$ cat config.mk
export PLATFORM = asap7
export DESIGN_NAME = result_uart_tx
export DESIGN_NICKNAME = d
export VERILOG_FILES = /design/src/rtl/result_uart_tx.sv
export SDC_FILE = /design/constraint.sdc
export NUM_CORES = 1
export LEC_CHECK = 0
export ABC_AREA = 1
export BUFFER_PORTS_ARGS = -buffer_cell BUFx2_ASAP7_75t_R
export CAP_MARGIN = 20
export CORE_MARGIN = 1
export CORE_UTILIZATION = 56
export CORNER = TC
export DETAILED_ROUTE_END_ITERATION = 10
export GPL_ROUTABILITY_DRIVEN = 0
export PLACE_DENSITY_LB_ADDON = 0.3
export SLEW_MARGIN = 20
export SYNTH_ARGS = -nofsm -noshare
export SYNTH_HDL_FRONTEND = slang
export SYNTH_SLANG_ARGS = --single-unit
$ cat constraint.sdc
# times in ps, capacitances in fF
create_clock -name clk -period 270 [get_ports clk]
set_clock_uncertainty 20 [all_clocks]
set_input_delay 54 -clock clk [delete_from_list [all_inputs] [get_ports clk]]
set_output_delay 54 -clock clk [all_outputs]
set_load 5 [all_outputs]
$ cat src/rtl/result_uart_tx.sv
// result_uart_tx: sends a 16-bit result as unsigned decimal ASCII plus CR LF over an 8N1 UART line
module result_uart_tx #(
  parameter int CLKS_PER_BIT = 868
) (
  input  logic        clk,
  input  logic        rst_n,
  input  logic        result_valid,
  input  logic [15:0] result,
  output logic        ready,
  output logic        busy,
  output logic        done,
  output logic        tx
);
  localparam int BW = $clog2(CLKS_PER_BIT);
  typedef enum logic [2:0] {IDLE, CONVERT, START, DATA, STOP} state_t;
  state_t state, state_n;
  logic [BW-1:0] baud;
  logic [2:0] bit_cnt, idx, first;
  logic [4:0] conv_cnt;
  logic [15:0] bin;
  logic [19:0] bcd;
  logic [3:0] dig;
  logic [7:0] chr;
  logic baud_end, done_n;
  function automatic logic [19:0] adj(input logic [19:0] b);
    logic [19:0] r;
    for (int i = 0; i < 5; i++) r[4*i+:4] = b[4*i+:4] >= 4'd5 ? b[4*i+:4] + 4'd3 : b[4*i+:4];
    return r;
  endfunction
  assign baud_end = baud == BW'(CLKS_PER_BIT - 1);
  assign first = bcd[19:16] != 4'd0 ? 3'd0 : bcd[15:12] != 4'd0 ? 3'd1 :
                 bcd[11:8] != 4'd0 ? 3'd2 : bcd[7:4] != 4'd0 ? 3'd3 : 3'd4;
  assign dig = 4'(bcd >> (5'd16 - {idx, 2'b00}));
  assign chr = idx == 3'd5 ? 8'h0D : idx == 3'd6 ? 8'h0A : {4'h3, dig};
  assign tx = state == START ? 1'b0 : state == DATA ? chr[bit_cnt] : 1'b1;
  assign ready = state == IDLE;
  assign busy = ~ready;
  // Next state; the step from a stop bit to the next start bit costs no cycle
  always_comb begin
    state_n = state;
    done_n = 1'b0;
    case (state)
      IDLE:    state_n = result_valid ? CONVERT : IDLE;
      CONVERT: state_n = conv_cnt == 5'd16 ? START : CONVERT;
      START:   state_n = baud_end ? DATA : START;
      DATA:    state_n = baud_end && bit_cnt == 3'd7 ? STOP : DATA;
      STOP: begin
        state_n = baud_end ? (idx == 3'd6 ? IDLE : START) : STOP;
        done_n = baud_end && idx == 3'd6;
      end
      default: state_n = IDLE;
    endcase
  end
  // State, double-dabble conversion and bit/char/baud counters
  always_ff @(posedge clk or negedge rst_n) begin
    if (!rst_n) begin
      state <= IDLE;
      done <= 1'b0;
      baud <= '0;
      bit_cnt <= '0;
      idx <= '0;
      conv_cnt <= '0;
      bin <= '0;
      bcd <= '0;
    end else begin
      state <= state_n;
      done <= done_n;
      baud <= (state == START || state == DATA || state == STOP) && !baud_end ? baud + 1'b1 : '0;
      if (state == IDLE && result_valid) begin
        bin <= result;
        bcd <= '0;
        conv_cnt <= '0;
        bit_cnt <= '0;
      end
      if (state == CONVERT && conv_cnt != 5'd16) begin
        {bcd, bin} <= {adj(bcd), bin} << 1;
        conv_cnt <= conv_cnt + 5'd1;
      end
      if (state == CONVERT && conv_cnt == 5'd16) idx <= first;
      if (state == DATA && baud_end) bit_cnt <= bit_cnt + 3'd1;
      if (state == STOP && baud_end) idx <= idx + 3'd1;
    end
  end
endmodule

$ cat asap7_excerpts/config.mk
# Some lines of asap7/config.mk
# A value set with ?= is a default, which the design's own settings replace.
export DONT_USE_CELLS          = *x1p*_ASAP7* *xp*_ASAP7*
export DONT_USE_CELLS          += SDF* ICG*
export IO_PLACER_H             ?= M4
export IO_PLACER_V             ?= M5
export PLACE_DENSITY ?= 0.60
export MIN_ROUTING_LAYER       ?= M2
export MIN_CLK_ROUTING_LAYER   ?= M4
export MAX_ROUTING_LAYER       ?= M7
$ cat asap7_excerpts/tech.lef
# Some lines of asap7/lef/asap7_tech_1x_201209.lef
LAYER M1
  TYPE ROUTING ;
  DIRECTION VERTICAL ;
  PITCH 0.036 ;
  WIDTH 0.018 ;
END M1
LAYER M2
  TYPE ROUTING ;
  DIRECTION HORIZONTAL ;
  WIDTH 0.018 ;
  PITCH 0.045 0.036 ;
END M2
LAYER M3
  TYPE ROUTING ;
  DIRECTION VERTICAL ;
  PITCH 0.036 ;
  WIDTH 0.018 ;
END M3
LAYER M4
  TYPE ROUTING ;
  DIRECTION HORIZONTAL ;
  PITCH 0.048 ;
  WIDTH 0.024 ;
END M4
LAYER M5
  TYPE ROUTING ;
  DIRECTION VERTICAL ;
  PITCH 0.048 ;
  WIDTH 0.024 ;
END M5
LAYER M6
  TYPE ROUTING ;
  DIRECTION HORIZONTAL ;
  PITCH 0.064 ;
  WIDTH 0.032 ;
END M6
LAYER M7
  TYPE ROUTING ;
  DIRECTION VERTICAL ;
  PITCH 0.064 ;
  WIDTH 0.032 ;
  TYPE ROUTING ;
  DIRECTION VERTICAL ;
END M7
# Some lines of asap7/lef/asap7sc7p5t_28_R_1x_220121a.lef
SITE asap7sc7p5t
  CLASS CORE ;
  SIZE 0.054 BY 0.270 ;
END asap7sc7p5t
$ cat asap7_excerpts/setRC.tcl
# Some lines of asap7/setRC.tcl
# Resistance in kohm and capacitance in fF, per um of wire. Final timing uses extracted values instead.
set_layer_rc -layer M2 -resistance 4.62311E-02 -capacitance 1.84542E-01
set_layer_rc -layer M3 -resistance 3.63251E-02 -capacitance 1.53955E-01
set_layer_rc -layer M4 -resistance 2.03083E-02 -capacitance 1.89434E-01
set_layer_rc -layer M5 -resistance 1.93005E-02 -capacitance 1.71593E-01
set_layer_rc -layer M6 -resistance 1.18619E-02 -capacitance 1.76146E-01
set_layer_rc -layer M7 -resistance 1.25311E-02 -capacitance 1.47030E-01
set_wire_rc -signal -resistance 3.23151E-02 -capacitance 1.73323E-01
set_wire_rc -clock -resistance 5.13971E-02 -capacitance 1.44549E-01
$ cat asap7_excerpts/cells.lib
/* An excerpt, not the whole library; the values are those that the flow read. It holds, for a
   selection of cell families, the type with the most instances after synthesis (run 1). Some cells
   of the worst setup path after layout (run 1) are included. Delay tables are given for some arcs
   of that path, cut to the rows and columns near its slews and loads. Where several tables fit an
   arc's edges, the slowest sets its delay; tables that set no delay on this path are left out. The
   other tables are samples, cut to their first index points. Units and nominal conditions, the same
   in each file, are given once. Other cells, attributes and tables are omitted. */
/* asap7/lib/NLDM/asap7sc7p5t_INVBUF_RVT_TT_nldm_220122.lib.gz */
library (asap7sc7p5t_INVBUF_RVT_TT_nldm_211120) {
  delay_model : table_lookup;
  capacitive_load_unit (1,ff);
  leakage_power_unit : "1pW";
  time_unit : "1ps";
  voltage_unit : "1V";
  nom_temperature : 25;
  nom_voltage : 0.7;
  operating_conditions (PVT_0P7V_25C) {
    process : 1;
    temperature : 25;
    voltage : 0.7;
  }
  cell (INVx1_ASAP7_75t_R) {
    area : 0.04374;
    leakage_power () {
      value : 51.1588;
    }
    pin (Y) {
      direction : output;
      function : "!A";
    }
    pin (A) {
      direction : input;
      capacitance : 0.619928;
    }
  }
}
/* asap7/lib/NLDM/asap7sc7p5t_OA_RVT_TT_nldm_211120.lib.gz */
library (asap7sc7p5t_OA_RVT_TT_nldm_211120) {
  lu_table_template (delay_template_7x7_x1) {
    variable_1 : input_net_transition;
    variable_2 : total_output_net_capacitance;
  }
  cell (OAI21x1_ASAP7_75t_R) {
    area : 0.11664;
    leakage_power () {
      value : 140.085;
    }
    pin (Y) {
      direction : output;
      function : "(!A1 * !A2) + (!B)";
      timing () {
        related_pin : "A1";
        timing_sense : negative_unate;
        timing_type : combinational;
        cell_fall (delay_template_7x7_x1) {
          index_1 ("10, 20, 40");
          index_2 ("0.72, 1.44, 2.88");
          values ( \
            "8.78214, 10.9496, 15.1471", \
            "10.4612, 12.9974, 17.48", \
            "12.9795, 16.0822, 21.3603" \
          );
        }
      }
    }
    pin (A1) {
      direction : input;
      capacitance : 1.1124;
    }
    pin (A2) {
      direction : input;
      capacitance : 0.952497;
    }
    pin (B) {
      direction : input;
      capacitance : 1.25069;
    }
  }
}
/* asap7/lib/NLDM/asap7sc7p5t_SEQ_RVT_TT_nldm_220123.lib */
library (asap7sc7p5t_SEQ_RVT_TT_nldm_220123) {
  lu_table_template (delay_template_7x7) {
    variable_1 : input_net_transition;
    variable_2 : total_output_net_capacitance;
  }
  power_lut_template (passive_power_template_7x1) {
    variable_1 : input_transition_time;
  }
  cell (DFFASRHQNx1_ASAP7_75t_R) {
    area : 0.37908;
    leakage_power () {
      value : 288.555;
    }
    pin (QN) {
      direction : output;
      function : "IQN";
      timing () {
        related_pin : "CLK";
        timing_sense : non_unate;
        timing_type : rising_edge;
        cell_fall (delay_template_7x7) {
          index_1 ("20, 40");
          index_2 ("1.44, 2.88");
          values ( \
            "63.2169, 72.3062", \
            "68.8819, 77.9739" \
          );
        }
      }
    }
    pin (CLK) {
      direction : input;
      capacitance : 0.462899;
      internal_power () {
        when : "(!D * !RESETN * !SETN * !QN)";
        rise_power (passive_power_template_7x1) {
          index_1 ("5, 10");
          values ( \
            "0.267014, 0.264108" \
          );
        }
      }
    }
    pin (D) {
      direction : input;
      capacitance : 0.561679;
    }
    pin (RESETN) {
      direction : input;
      capacitance : 0.73979;
    }
    pin (SETN) {
      direction : input;
      capacitance : 1.07945;
    }
    ff (IQN,IQNN) {
      clear : "!SETN";
      clocked_on : "CLK";
      next_state : "!D";
      preset : "!RESETN";
    }
  }
}
/* asap7/lib/NLDM/asap7sc7p5t_SIMPLE_RVT_TT_nldm_211120.lib.gz */
library (asap7sc7p5t_SIMPLE_RVT_TT_nldm_211120) {
  lu_table_template (delay_template_7x7_x1) {
    variable_1 : input_net_transition;
    variable_2 : total_output_net_capacitance;
  }
  cell (NAND2x1_ASAP7_75t_R) {
    area : 0.08748;
    leakage_power () {
      value : 91.2355;
    }
    pin (Y) {
      direction : output;
      function : "(!A) + (!B)";
    }
    pin (A) {
      direction : input;
      capacitance : 0.990183;
    }
    pin (B) {
      direction : input;
      capacitance : 0.990331;
    }
  }
  cell (NAND2x2_ASAP7_75t_R) {
    area : 0.1458;
    pin (Y) {
      direction : output;
      function : "(!A) + (!B)";
      timing () {
        related_pin : "A";
        timing_sense : negative_unate;
        timing_type : combinational;
        cell_rise (delay_template_7x7_x1) {
          index_1 ("10, 20");
          index_2 ("5.76, 11.52, 23.04");
          values ( \
            "20.89, 32.3737, 55.2773", \
            "24.5359, 36.0475, 58.9927" \
          );
        }
      }
    }
    pin (A) {
      direction : input;
      capacitance : 1.92205;
    }
    pin (B) {
      direction : input;
      capacitance : 2.03952;
    }
  }
  cell (NOR2x1_ASAP7_75t_R) {
    area : 0.08748;
    leakage_power () {
      value : 82.0628;
    }
    pin (Y) {
      direction : output;
      function : "(!A * !B)";
    }
    pin (A) {
      direction : input;
      capacitance : 1.00136;
    }
    pin (B) {
      direction : input;
      capacitance : 1.01718;
    }
  }
  cell (XOR2x2_ASAP7_75t_R) {
    area : 0.16038;
    pin (Y) {
      direction : output;
      function : "(A * !B) + (!A * B)";
      timing () {
        related_pin : "B";
        timing_sense : negative_unate;
        timing_type : combinational;
        when : "A";
        cell_fall (delay_template_7x7_x1) {
          index_1 ("20, 40, 80");
          index_2 ("2.88, 5.76, 11.52");
          values ( \
            "32.8951, 38.0709, 47.6777", \
            "36.2239, 41.3969, 50.9999", \
            "40.801, 45.9753, 55.5822" \
          );
        }
      }
    }
    pin (A) {
      direction : input;
      capacitance : 0.920837;
    }
    pin (B) {
      direction : input;
      capacitance : 0.972031;
    }
  }
}
-- Word level (Yosys, flattened, before mapping)
Index checks and enable logic that the tools add are counted.
- register bits after elaboration: 61
- input port bits: 19
- output and inout bits: 4
- word-level logic and storage cells: 89
- add/sub/neg operators: 10
- $lt $le $gt $ge: 6
- equal/unequal tests: 10
- shift operators: 1
- mux-type cells: 34
- bitwise gates (word level): 1
- reductions and logical operators: 19
- operators by type and width (cell ; number):
    two-way mux 20 bit ; 2
    two-way mux 3 bit ; 11
    two-way mux 16 bit ; 2
    greater-or-equal comparator 4 x 3 -> 1 bit (second input constant) ; 5
    right shift 20 x 5 -> 4 bit ; 1
    adder 4 x 2 -> 4 bit (second input constant) ; 4
    two-way mux 4 bit ; 4
    nonzero test 4 bit ; 4
    one-hot mux 3 bit (5 select lines) ; 1
    equality test 3 bit (second input constant) ; 4
    two-way mux 6 bit ; 2
    adder 10 x 1 -> 10 bit (second input constant) ; 1
    equality test 10 bit (second input constant) ; 1
    two-way mux 10 bit ; 1
    two-way mux 5 bit ; 2
    logical AND 1 bit ; 8
    adder 3 x 1 -> 3 bit (second input constant) ; 2
    equality test 3 x 2 -> 1 bit (second input constant) ; 2
    two-way mux 1 bit ; 6
    nonzero test 2 bit ; 3
    adder 5 x 1 -> 5 bit (second input constant) ; 1
    equality test 5 bit (second input constant) ; 1
    inequality test 5 bit (second input constant) ; 1
    subtractor 5 bit (first input constant) ; 1
    9 further kinds ; 11

-- Depth between registers and ports, before layout
Gate-level depths: netlist (run 1).
- depth after elaboration: 8
- mapped depth: 10
- gate-level depth less buffers: 9

-- Least setup slack after synthesis (run 1)
No wires, ideal clock.
- kind: register to output
- start point: register idx[2]
- end point: output tx
- arrival: 245.7 ps
- required time: 196.0 ps
- slack: -49.7 ps
- cell stages (with the launch flop): 9
- buffers on the path: 0
- cell sequence: DFFASRHQNx1 INVx1 NOR2x1 AOI21x1 OAI21x1 NOR2x1 NOR2x1 NAND2x1 AOI21x1
- cells in the longest elaborated chain, start to end: 8
- ends and longest elaborated chain (item ; line ; RTL):
    start, declared ; 18 ; logic [2:0] bit_cnt, idx, first;
    start signal, assigned ; 79 ; if (state == CONVERT && conv_cnt == 5'd16) idx <= first;
    start signal, assigned ; 81 ; if (state == STOP && baud_end) idx <= idx + 3'd1;
    subtractor 5 bit ; 33 ; assign dig = 4'(bcd >> (5'd16 - {idx, 2'b00}));
    right shift 20 x 5 -> 4 bit ; 33 ;
    two-way mux 6 bit ; 34 ; assign chr = idx == 3'd5 ? 8'h0D : idx == 3'd6 ? 8'h0A : {4'h3, dig};
    two-way mux 6 bit (*) ; 34 ;
    binary-select mux 1 bit (select 3 bit) (*) ; 35 ; assign tx = state == START ? 1'b0 : state == DATA ? chr[bit_cnt] : 1'b1;
    two-way mux 1 bit (implied by the code) (*) ; 35 ;
    two-way mux 1 bit (*) (2 in a row) ; 35 ;
    end, declared ; 12 ; output logic tx
Every way passes the cells marked *; elsewhere a longest branch is shown, timed or not. The select of a mux whose other input is x is not followed.

-- Final worst setup path (run 1)
- start point: register idx[1]
- end point: output tx
Same word-level chain as after synthesis.

-- The excerpt's cells in the synthesized netlist (run 1)
- cells by type (cell ; number ; total area (um^2)):
    DFFASRHQNx1 ; 61 ; 23.124
    NAND2x1 ; 52 ; 4.549
    NOR2x1 ; 47 ; 4.112
    INVx1 ; 42 ; 1.837
    OAI21x1 ; 32 ; 3.732
    XOR2x2 ; 10 ; 1.604
    NAND2x2 ; 3 ; 0.437
    other types (29) ; 148 ; 17.365
    total ; 395 ; 56.760

-- Cell delays on the worst setup path of the routed design (run 1)
With extracted wires. A load is pins plus wire; the timer also models wire resistance, so a delay can differ from the table's value at that load.
- kind: register to output
- launch clock arrival: 62.0 ps
- arc by arc (cell ; timing arc ; transitions ; wire delay to the input (ps) ; input transition (ps) ; load (fF) ; arc delay (ps) ; arrival at the output (ps)):
    DFFASRHQNx1 ; CLK -> QN ; rise -> fall ; 0.0 ; 34.1 ; 1.44 ; 67.1 ; 129.2
    BUFx6f ; A -> Y ; fall -> fall ; 0.2 ; 27.7 ; 6.95 ; 26.3 ; 155.7
    NAND2x2 ; A -> Y ; fall -> rise ; 0.7 ; 13.7 ; 6.53 ; 23.4 ; 179.8
    XOR2x2 ; B -> Y ; rise -> fall ; 0.9 ; 36.6 ; 3.72 ; 37.1 ; 217.8
    AOI21x1 ; B -> Y ; fall -> rise ; 0.2 ; 20.1 ; 1.42 ; 17.8 ; 235.8
    OAI21x1 ; A1 -> Y ; rise -> fall ; 0.1 ; 21.1 ; 1.07 ; 11.8 ; 247.8
    NOR2x1 ; B -> Y ; fall -> rise ; 0.1 ; 22.7 ; 1.16 ; 14.9 ; 262.8
    NAND2x1 ; A -> Y ; rise -> fall ; 0.1 ; 17.9 ; 1.03 ; 11.3 ; 274.2
    AOI21x1 ; A2 -> Y ; fall -> rise ; 0.1 ; 12.3 ; 0.86 ; 12.7 ; 287.0
    BUFx3 ; A -> Y ; rise -> rise ; 0.1 ; 19.5 ; 5.15 ; 25.7 ; 312.8
- arrival: 313.3 ps
- required time: 196.0 ps
- slack: -117.3 ps

==> results of run 1 <==
## registers in the layout, summed over array words and instances, names as in the netlist
| signal | flops |
|---|---|
| conv_cnt | 5 |
| done | 1 |
| baud | 10 |
| bcd | 20 |
| idx | 3 |
| bit_cnt | 3 |
| state | 3 |
| bin | 16 |
## worst max-delay path, cell delays in order, from the launching register on
cell and delay (ps):
DFFASRHQNx1 67, BUFx6f 26, NAND2x2 23, XOR2x2 37, AOI21x1 18, OAI21x1 12
NOR2x1 15, NAND2x1 11, AOI21x1 13, BUFx3 26
## cell families (layout without fill, tap and decap cells)
logic type                after synthesis  in the layout  share of synthesized area
DFF                                    61             61                      0.407
and+or+nand+nor                       155            155                      0.261
other                                   1             61                   0.000771
AOI/OAI and AO/OA                     103            103                      0.219
xor gates and xnor gates               12             12                     0.0339
buffers and inverters                  63            194                     0.0776
## how the worst max path moves through the flow
| stage | endpoint | start | cells past startpoint |
|---|---|---|---|
| after CTS | tx | idx[0] | 9 |
| after detailed placement | tx | idx[1] | 10 |
| after floorplan | tx | idx[0] | 8 |
| after global placement | tx | idx[1] | 10 |
| final | tx | idx[1] | 9 |
| after global routing | tx | idx[1] | 10 |
## cell type report
cell class / instances / area, um^2 / area share
sequential: 61 / 23.1 / 0.313
tap: 72 / 2.10 / 0.0284
timing repair buffer: 129 / 11.6 / 0.157
timing repair inverter: 1 / 0.0729 / 0.000985
multi-input combinational: 270 / 30.5 / 0.412
inverter: 48 / 2.36 / 0.0319
clock inverter: 6 / 0.744 / 0.0100
tie: 61 / 2.67 / 0.0361
clock buffer: 10 / 0.860 / 0.0116
## power by group
group	internal [uW]	total [uW]	leakage, uW	switching [uW]
registers	161	161	0.00950	0
logic	8.08	22.5	0.0651	14.4
clock network	60.5	171	0.00155	111
## what timing repair did
item | in CTS | in global routing
resized for setup | 17 | 19
pin swaps | 10 | 29
setup buffers | 9 | 5
endpoints found under the setup margin | 19 | 59
hold buffers | 15 | 6
endpoints found under the hold margin | 29 | 6
cloned | 0 | 2
## cells in the mapped netlist (all sizes together), types with 5 or more instances
library cell	number	area, um^2
AND2	16	1.46
AND3	12	1.05
AO21	8	0.729
AO22	14	2.01
AOI21	11	1.28
AOI22	7	1.02
BUF	15	2.14
DFFASRHQN	61	23.1
INV	48	2.26
NAND2	55	4.99
NOR2	50	4.55
NOR3	7	1.12
OA21	16	1.63
OA211	5	0.583
OAI21	32	3.73
OAI22	10	1.46
OR3	7	0.612
XOR2	10	1.60
## layer usage
metal  wire (um)  vias up
M1             -     1609
M2           385     2218
M3           527      156
M4            68       21
M5            26        0
M6             0        0
M7             0        -
## through the flow
step                utilization  worst slack (ps)  instances  TNS, ps
global placement          0.701             -43.9        606    -53.4
global route              0.762              -130        658     -402
CTS                       0.744              -117        646     -183
detailed placement        0.701             -50.0        606    -69.5
floorplan                     -             -34.7        455    -48.4
finish                    0.762              -117        658     -203
==> impl_metrics.json, run 1 <==
{
  "cts_tree": "built",
  "dieArea_um2": 146,
  "diodes": 0,
  "final.setup.worst_slack_ps": -117,
  "ant_nets": 0,
  "die-width_um": 12.1,
  "hold_class": "input port to asynchronous set/reset pin",
  "maxCapViolations": 0,
  "fp-row-count": 36,
  "async_flop_share": 1.00,
  "fin_crit_ps": 387,
  "clock-root-buffer": "BUFx2",
  "syn_to_final_growth_pct": 30.4,
  "io_buffers": 22,
  "p_per_area_nw_per_um2": 4800,
  "numCtsBuffers": 9,
  "fmax_ghz": 2.58,
  "m3_usage": 0.179,
  "m2_usage": 0.194,
  "core_region_area_um2": 97.1,
  "drtIter0Drc": 87,
  "critPathKind": "flip-flop to primary output",
  "drc": 0,
  "place_hpwl_um": 765,
  "syn_inst": 395,
  "initial_core_util": 0.585,
  "path_max_fanout": 6,
  "grt_max_degree": 23,
  "total_power_uw": 355,
  "final_layout_size_suffix_gt1_frac": 0.415,
  "placed_cell_area_um2": 68.0,
  "grt_setup_unrepaired": "yes",
  "synthFlopType": "DFFASRHQNx1",
  "worstRegToRegCells": 7,
  "cp_data_required_time_ps": 196,
  "fp.dieH_um": 12.1,
  "vias": 4004,
  "grt_pass1_vias": 3717,
  "crit_path_start_kind": "flip-flop",
  "wl_per_cell_um": 1.53,
  "final_area_um2": 74.0,
  "track_usage": 0.0856,
  "finalSetupViolCount": 13,
  "path_clk_slew_ps": 35,
  "synth_cell_types": 36,
  "critPathArrivalTime_ps": 313,
  "vdd_drop_max_v": 0.00236,
  "grt_busiest_layer": "M2",
  "synth.avg_cell_area_um2": 0.144,
  "worst_slew_pin_slew_ps": 78.8,
  "grt-ovfl-total": 0,
  "mostFrequentLayoutCell": "BUFx3",
  "nNetsFinal": 600,
  "reg2reg_from": "baud[1]",
  "cts_num_sinks": 61,
  "grt_pass1_wl_um": 1660,
  "leakage_uw": 0.0761,
  "firstDrtPassIters": 2,
  "slew_violations": 0,
  "hold_ws_ps": 14.7,
  "ff2ff_setup_slack_ps": -9,
  "fill_cells": 459,
  "cts_htree_levels": 3,
  "period_share": 1.43,
  "ys_ff_latch": 61,
  "violations": "setup timing",
  "clk_latency_ps": 65,
  "clockBufferDepth": 2,
  "hold_viol": 0,
  "wl_um": 1010,
  "most-common-layout-cells": "BUFx3, DFFASRHQNx1, TIEHIx1, BUFx2, NAND2x1",
  "r2r_end": "baud[5]",
  "slew_headroom": 0.754,
  "gr-usage-m4": 0.0187,
  "viasPerCell": 6.09,
  "end_kind": "primary output",
  "status": "finished with violations",
  "pin_count": 23,
  "yosysWarnings": 1,
  "syn_area_um2": 56.8,
  "seq_area_frac_synth": 0.407
}
(Power assumes the default switching activity.)
==> inputs of run 2 (changes only) <==
- CORE_UTILIZATION: 56 -> 38
==> run 2 against run 1 <==
Effect of this change:
- the flow still finishes with violations (setup timing)
- first-iteration DRC count decreased by 23%
- highest routed layer unchanged
- die area is 39% higher
- critical path type unchanged
- core utilization is 24 points lower
- final cell count is 2.3% higher
- worst setup slack gained 2.9 ps
- largest power group unchanged
- register-to-register slack hardly changed
- hold slack got worse by 9.5 ps
==> impl_metrics.json, run 2 (synthesis results as in run 1) <==
{
  "status": "finished with violations",
  "violations": "setup timing",
  "initial_core_util": 0.393,
  "dp_slack_ps": -49.7,
  "ant_nets": 0,
  "cp_top_family": "flip-flops",
  "largest_register": "bcd",
  "mostFrequentLayoutCell": "BUFx3",
  "crit_top_cell": "AOI21x1",
  "grt-ovfl-total": 0,
  "most-common-layout-cells": "BUFx3, DFFASRHQNx1, TIEHIx1, NAND2x1, NOR2x1",
  "period_share": 1.42,
  "fill_cells": 715,
  "fin_tns_setup_ps": -237,
  "cpPeakStageDelay_ps": 67,
  "worst_slew_pin_slew_ps": 80.6,
  "worstPathBufferInverterCount": 2,
  "multiInputGateArea_um2": 30.6,
  "final_cells": 673,
  "clock-root-buffer": "BUFx4",
  "p_per_area_nw_per_um2": 5240,
  "end_kind": "primary output",
  "ff2ff_setup_slack_ps": -10,
  "fp-row-count": 44,
  "maxCapViolations": 0,
  "slew_violations": 0,
  "wl_um": 1070,
  "grt_max_degree": 46,
  "critical_path.endpoint": "tx",
  "cts_htree_levels": 3,
  "final-seq-area_um2": 23.1,
  "wl_per_cell_um": 1.59,
  "cts_tree": "built",
  "r2r_end": "baud[5]",
  "crit_path_start": "idx[0]",
  "dieArea_um2": 202,
  "min_from": "result[4]",
  "core_region_area_um2": 144,
  "fmax_ghz": 2.60,
  "cp_data_required_time_ps": 196,
  "fin_crit_ps": 384,
  "pin_count": 23,
  "reg2reg_from": "baud[0]",
  "finalSetupViolCount": 35,
  "clockBufferDepth": 2,
  "cts_num_sinks": 61,
  "drtIter0Drc": 67,
  "syn_to_final_growth_pct": 33.0,
  "reg_top3": "bcd (20), bin (16), baud (10)",
  "leakage_uw": 0.0807,
  "track_usage": 0.0667,
  "hold_class": "input port to flip-flop",
  "slew_headroom": 0.748,
  "worstRegToRegCells": 7,
  "critPathArrivalTime_ps": 310,
  "die-width_um": 14.2,
  "fp.dieH_um": 14.2,
  "worst-path-stages": 9,
  "final_core_util": 0.523,
  "grt_pass1_vias": 3801,
  "crit_chain": "BUFx6f, NAND2x2, XOR2x2, AOI21x1, OAI21x1, NOR2x1, NAND2x1, AOI21x1, BUFx3",
  "firstDrtPassIters": 3,
  "vdd_drop_max_v": 0.00209,
  "path_clk_slew_ps": 23,
  "io_buffers": 22,
  "critPathKind": "flip-flop to primary output",
  "crit_path_start_kind": "flip-flop",
  "place_inst": 628,
  "largest_reg_flops": 20,
  "grt_pass1_wl_um": 1700,
  "worstHoldPathCells": 4,
  "grt_setup_unrepaired": "yes",
  "final_layout_size_suffix_gt1_frac": 0.409,
  "place_hpwl_um": 780,
  "diodes": 0,
  "clk_latency_ps": 63,
  "numCtsBuffers": 9,
  "hold_viol": 0,
  "viasPerCell": 5.92,
  "drc": 0,
  "path_max_fanout": 6,
  "final.setup.worst_slack_ps": -114,
  "vias": 3983,
  "total_power_uw": 395,
  "nNetsFinal": 599,
  "cp_slowest_cell": "DFFASRHQNx1"
}
-- run 2: cell type report --
| type | instances | share of cell area |
|---|---|---|
| Timing Repair inverter | 2 | 0.00251 |
| Multi-Input combinational cell | 271 | 0.406 |
| Timing Repair Buffer | 126 | 0.160 |
| Clock buffer | 14 | 0.0218 |
| Inverter | 48 | 0.0324 |
| Sequential cell | 61 | 0.306 |
| Tap cell | 88 | 0.0340 |
| Clock inverter | 2 | 0.00212 |
| Tie cell | 61 | 0.0353 |
-- run 2: timing repair --
action | in CTS | in global routing
pin swaps | 7 | 29
cloned | 0 | 6
endpoints found under the hold margin | 18 | 0
setup endpoints to repair | 20 | 50
gates resized for setup | 18 | 34
setup buffers | 2 | 16
hold buffers | 5 | 0
-- run 2: tightest hold or removal path, stage by stage --
cell	delay, ps
BUFx2	15
NAND2x1	10
OA21x2	18
OAI21x1	7
-- run 2: metal layers --
layer  up-vias  track usage  routed length [um]
M7           -            0                   0
M6           0            0                   0
M5           0       0.0142                  17
M4          19       0.0255                  58
M3         112        0.135                 542
M2        2244        0.150                 452
M1        1608            -                   -
-- run 2: per-stage QoR --
step                      hold WS [ps]  cell area (um^2)
after floorplan                   12.8              59.9
final                             5.16              75.5
after detailed placement          36.4              69.2
after global routing             0.872              75.5
after CTS                         3.74              72.2
after global placement            35.2              69.2
-- run 2: worst min-delay path by stage --
stage	slack [ps]	to
floorplan	13	baud[0]
global placement	35	bin[14]
detailed placement	36	bin[14]
CTS	4	bin[12]
global route	0.9	bin[4]
finish	5	bin[4]
-- run 2: power by group --
group	switching (uW)	total, uW	internal, uW
clock	101	214	113
combinational	13.4	18.6	5.19
sequential	0	162	162
==> inputs of run 3 (changes only) <==
- RECOVER_POWER: default -> 25
==> run 3 against run 2 <==
Effect of this change:
- largest power group unchanged
- final cell count unchanged
- clock power about the same
- first-iteration DRC count up 1.5%
- register-to-register slack about the same
- wire length about the same
- the run still ends with setup timing unresolved
- total power down 0.17%
- hold slack unchanged
- largest cell class unchanged
- cell area down 0.17%
- core utilization down 0.091 points
==> impl_metrics.json, run 3 (synthesis results as in run 1) <==
{
  "status": "finished with violations",
  "violations": "setup timing",
  "cts_tree": "built",
  "critPathKind": "flip-flop to primary output",
  "wl_per_cell_um": 1.59,
  "reg_top3": "bcd (20), bin (16), baud (10)",
  "power.switching_uw": 115,
  "leakage_uw": 0.0804,
  "cts_htree_levels": 3,
  "track_usage": 0.0667,
  "dp_slack_ps": -49.7,
  "period_share": 1.42,
  "slew_violations": 0,
  "vias": 3984,
  "grt_pass1_vias": 3801,
  "cts_num_sinks": 61,
  "ant_nets": 0,
  "p_per_area_nw_per_um2": 5240,
  "diodes": 0,
  "final.setup.worst_slack_ps": -114,
  "fmax_ghz": 2.60,
  "vdd_drop_max_v": 0.00209,
  "cp_data_required_time_ps": 196,
  "place_hpwl_um": 780,
  "grt_max_degree": 46,
  "final_cells": 673,
  "crit_path_start_kind": "flip-flop",
  "sequentialPowerShare": 0.411,
  "firstDrtPassIters": 3,
  "final_layout_size_suffix_gt1_frac": 0.409,
  "mostFrequentLayoutCell": "BUFx3",
  "worst_slew_pin_slew_ps": 212,
  "initial_core_util": 0.393,
  "most-common-layout-cells": "BUFx3, DFFASRHQNx1, TIEHIx1, NAND2x1, NOR2x1",
  "finalSetupViolCount": 35,
  "drtIter0Drc": 68,
  "end_kind": "primary output",
  "dieArea_um2": 202,
  "fp-row-count": 44,
  "grt-ovfl-total": 0,
  "fin_crit_ps": 384,
  "p_int_uw": 280,
  "place_inst": 628,
  "syn_to_final_growth_pct": 32.8,
  "clock-root-buffer": "BUFx4",
  "viasPerCell": 5.92,
  "maxCapViolations": 0,
  "wl_um": 1070,
  "path_max_fanout": 6,
  "die-width_um": 14.2,
  "path_clk_slew_ps": 23,
  "placed_cell_area_um2": 69.2,
  "fp.dieH_um": 14.2,
  "core_region_area_um2": 144,
  "grt_pass1_wl_um": 1700,
  "nNetsFinal": 599,
  "hold_class": "input port to flip-flop",
  "grt_setup_unrepaired": "yes",
  "clk_latency_ps": 63,
  "pin_count": 23,
  "drc": 0,
  "largest_register": "bcd",
  "hold_viol": 0,
  "numCtsBuffers": 9,
  "fin_tns_setup_ps": -237,
  "clockPowerShare": 0.543,
  "power_frac_comb": 0.045,
  "hold_ws_ps": 5.16,
  "io_buffers": 22,
  "switching_share": 0.290,
  "largest_reg_flops": 20,
  "critPathArrivalTime_ps": 310,
  "slew_headroom": 0.338,
  "clockBufferDepth": 2,
  "final_area_um2": 75.4
}
## run 3: per-layer routing
layer	GRT usage	wire (um)	up-vias
M7	0	0	-
M5	0.0142	17	0
M6	0	0	0
M2	0.150	451	2249
M4	0.0255	57	19
M1	-	-	1608
M3	0.135	542	108
## run 3: layout make-up
type | instances | area, um^2
Inverter | 48 | 2.45
Tie cell | 61 | 2.67
Multi-Input combinational cell | 271 | 30.6
Fill cell | 718 | 69.0
Sequential cell | 61 | 23.1
Clock inverter | 2 | 0.160
Timing Repair Buffer | 126 | 11.9
Clock buffer | 14 | 1.65
Tap cell | 88 | 2.57
Timing Repair inverter | 2 | 0.190
## run 3: per-stage QoR
| step | util | total power, uW |
|---|---|---|
| 5_1_grt | 0.522 | 408 |
| 3_5_place_dp | 0.479 | 185 |
| 3_3_place_gp | 0.479 | 185 |
| 6_report | 0.522 | 395 |
| 4_1_cts | 0.500 | 398 |
| 2_1_floorplan | - | 174 |
## run 3: what timing repair did
action	4_1_cts	5_1_grt
gates resized for setup	18	34
gates cloned	0	6
setup buffers	2	16
setup endpoints to repair	20	50
pin swaps	7	29
hold buffers	5	0
hold endpoints to repair	18	0
## run 3: path summary, 6_finish.rpt
check	endpoint	slack (ps)	cells after the start	start
max in group asynchronous	bin[5]	128	4	rst_n
worst min-delay path	bin[4]	5	4	result[4]
worst max register to register	baud[5]	-10	7	baud[0]
worst max-delay path	tx	-114	9	idx[0]
min in group asynchronous	idx[2]	23	4	rst_n
worst min register to register	bin[14]	35	1	bin[14]
## run 3: power groups by stage
stage | Clock [uW] | Combinational, uW | Sequential, uW
after CTS | 217 | 18.5 | 162
after global placement | 0 | 17.3 | 167
after floorplan | 0 | 6.02 | 168
after global routing | 226 | 19.4 | 162
final | 214 | 17.9 | 162
after detailed placement | 0 | 17.3 | 167
## run 3: worst max-delay path, cell delays in order, from the launching register on
cell and delay [ps]:
DFFASRHQNx1 67, BUFx6f 28, NAND2x2 22, XOR2x2 37
AOI21x1 17, OAI21x1 12, NOR2x1 15, NAND2x1 11
AOI21x1 13, BUFx3 25
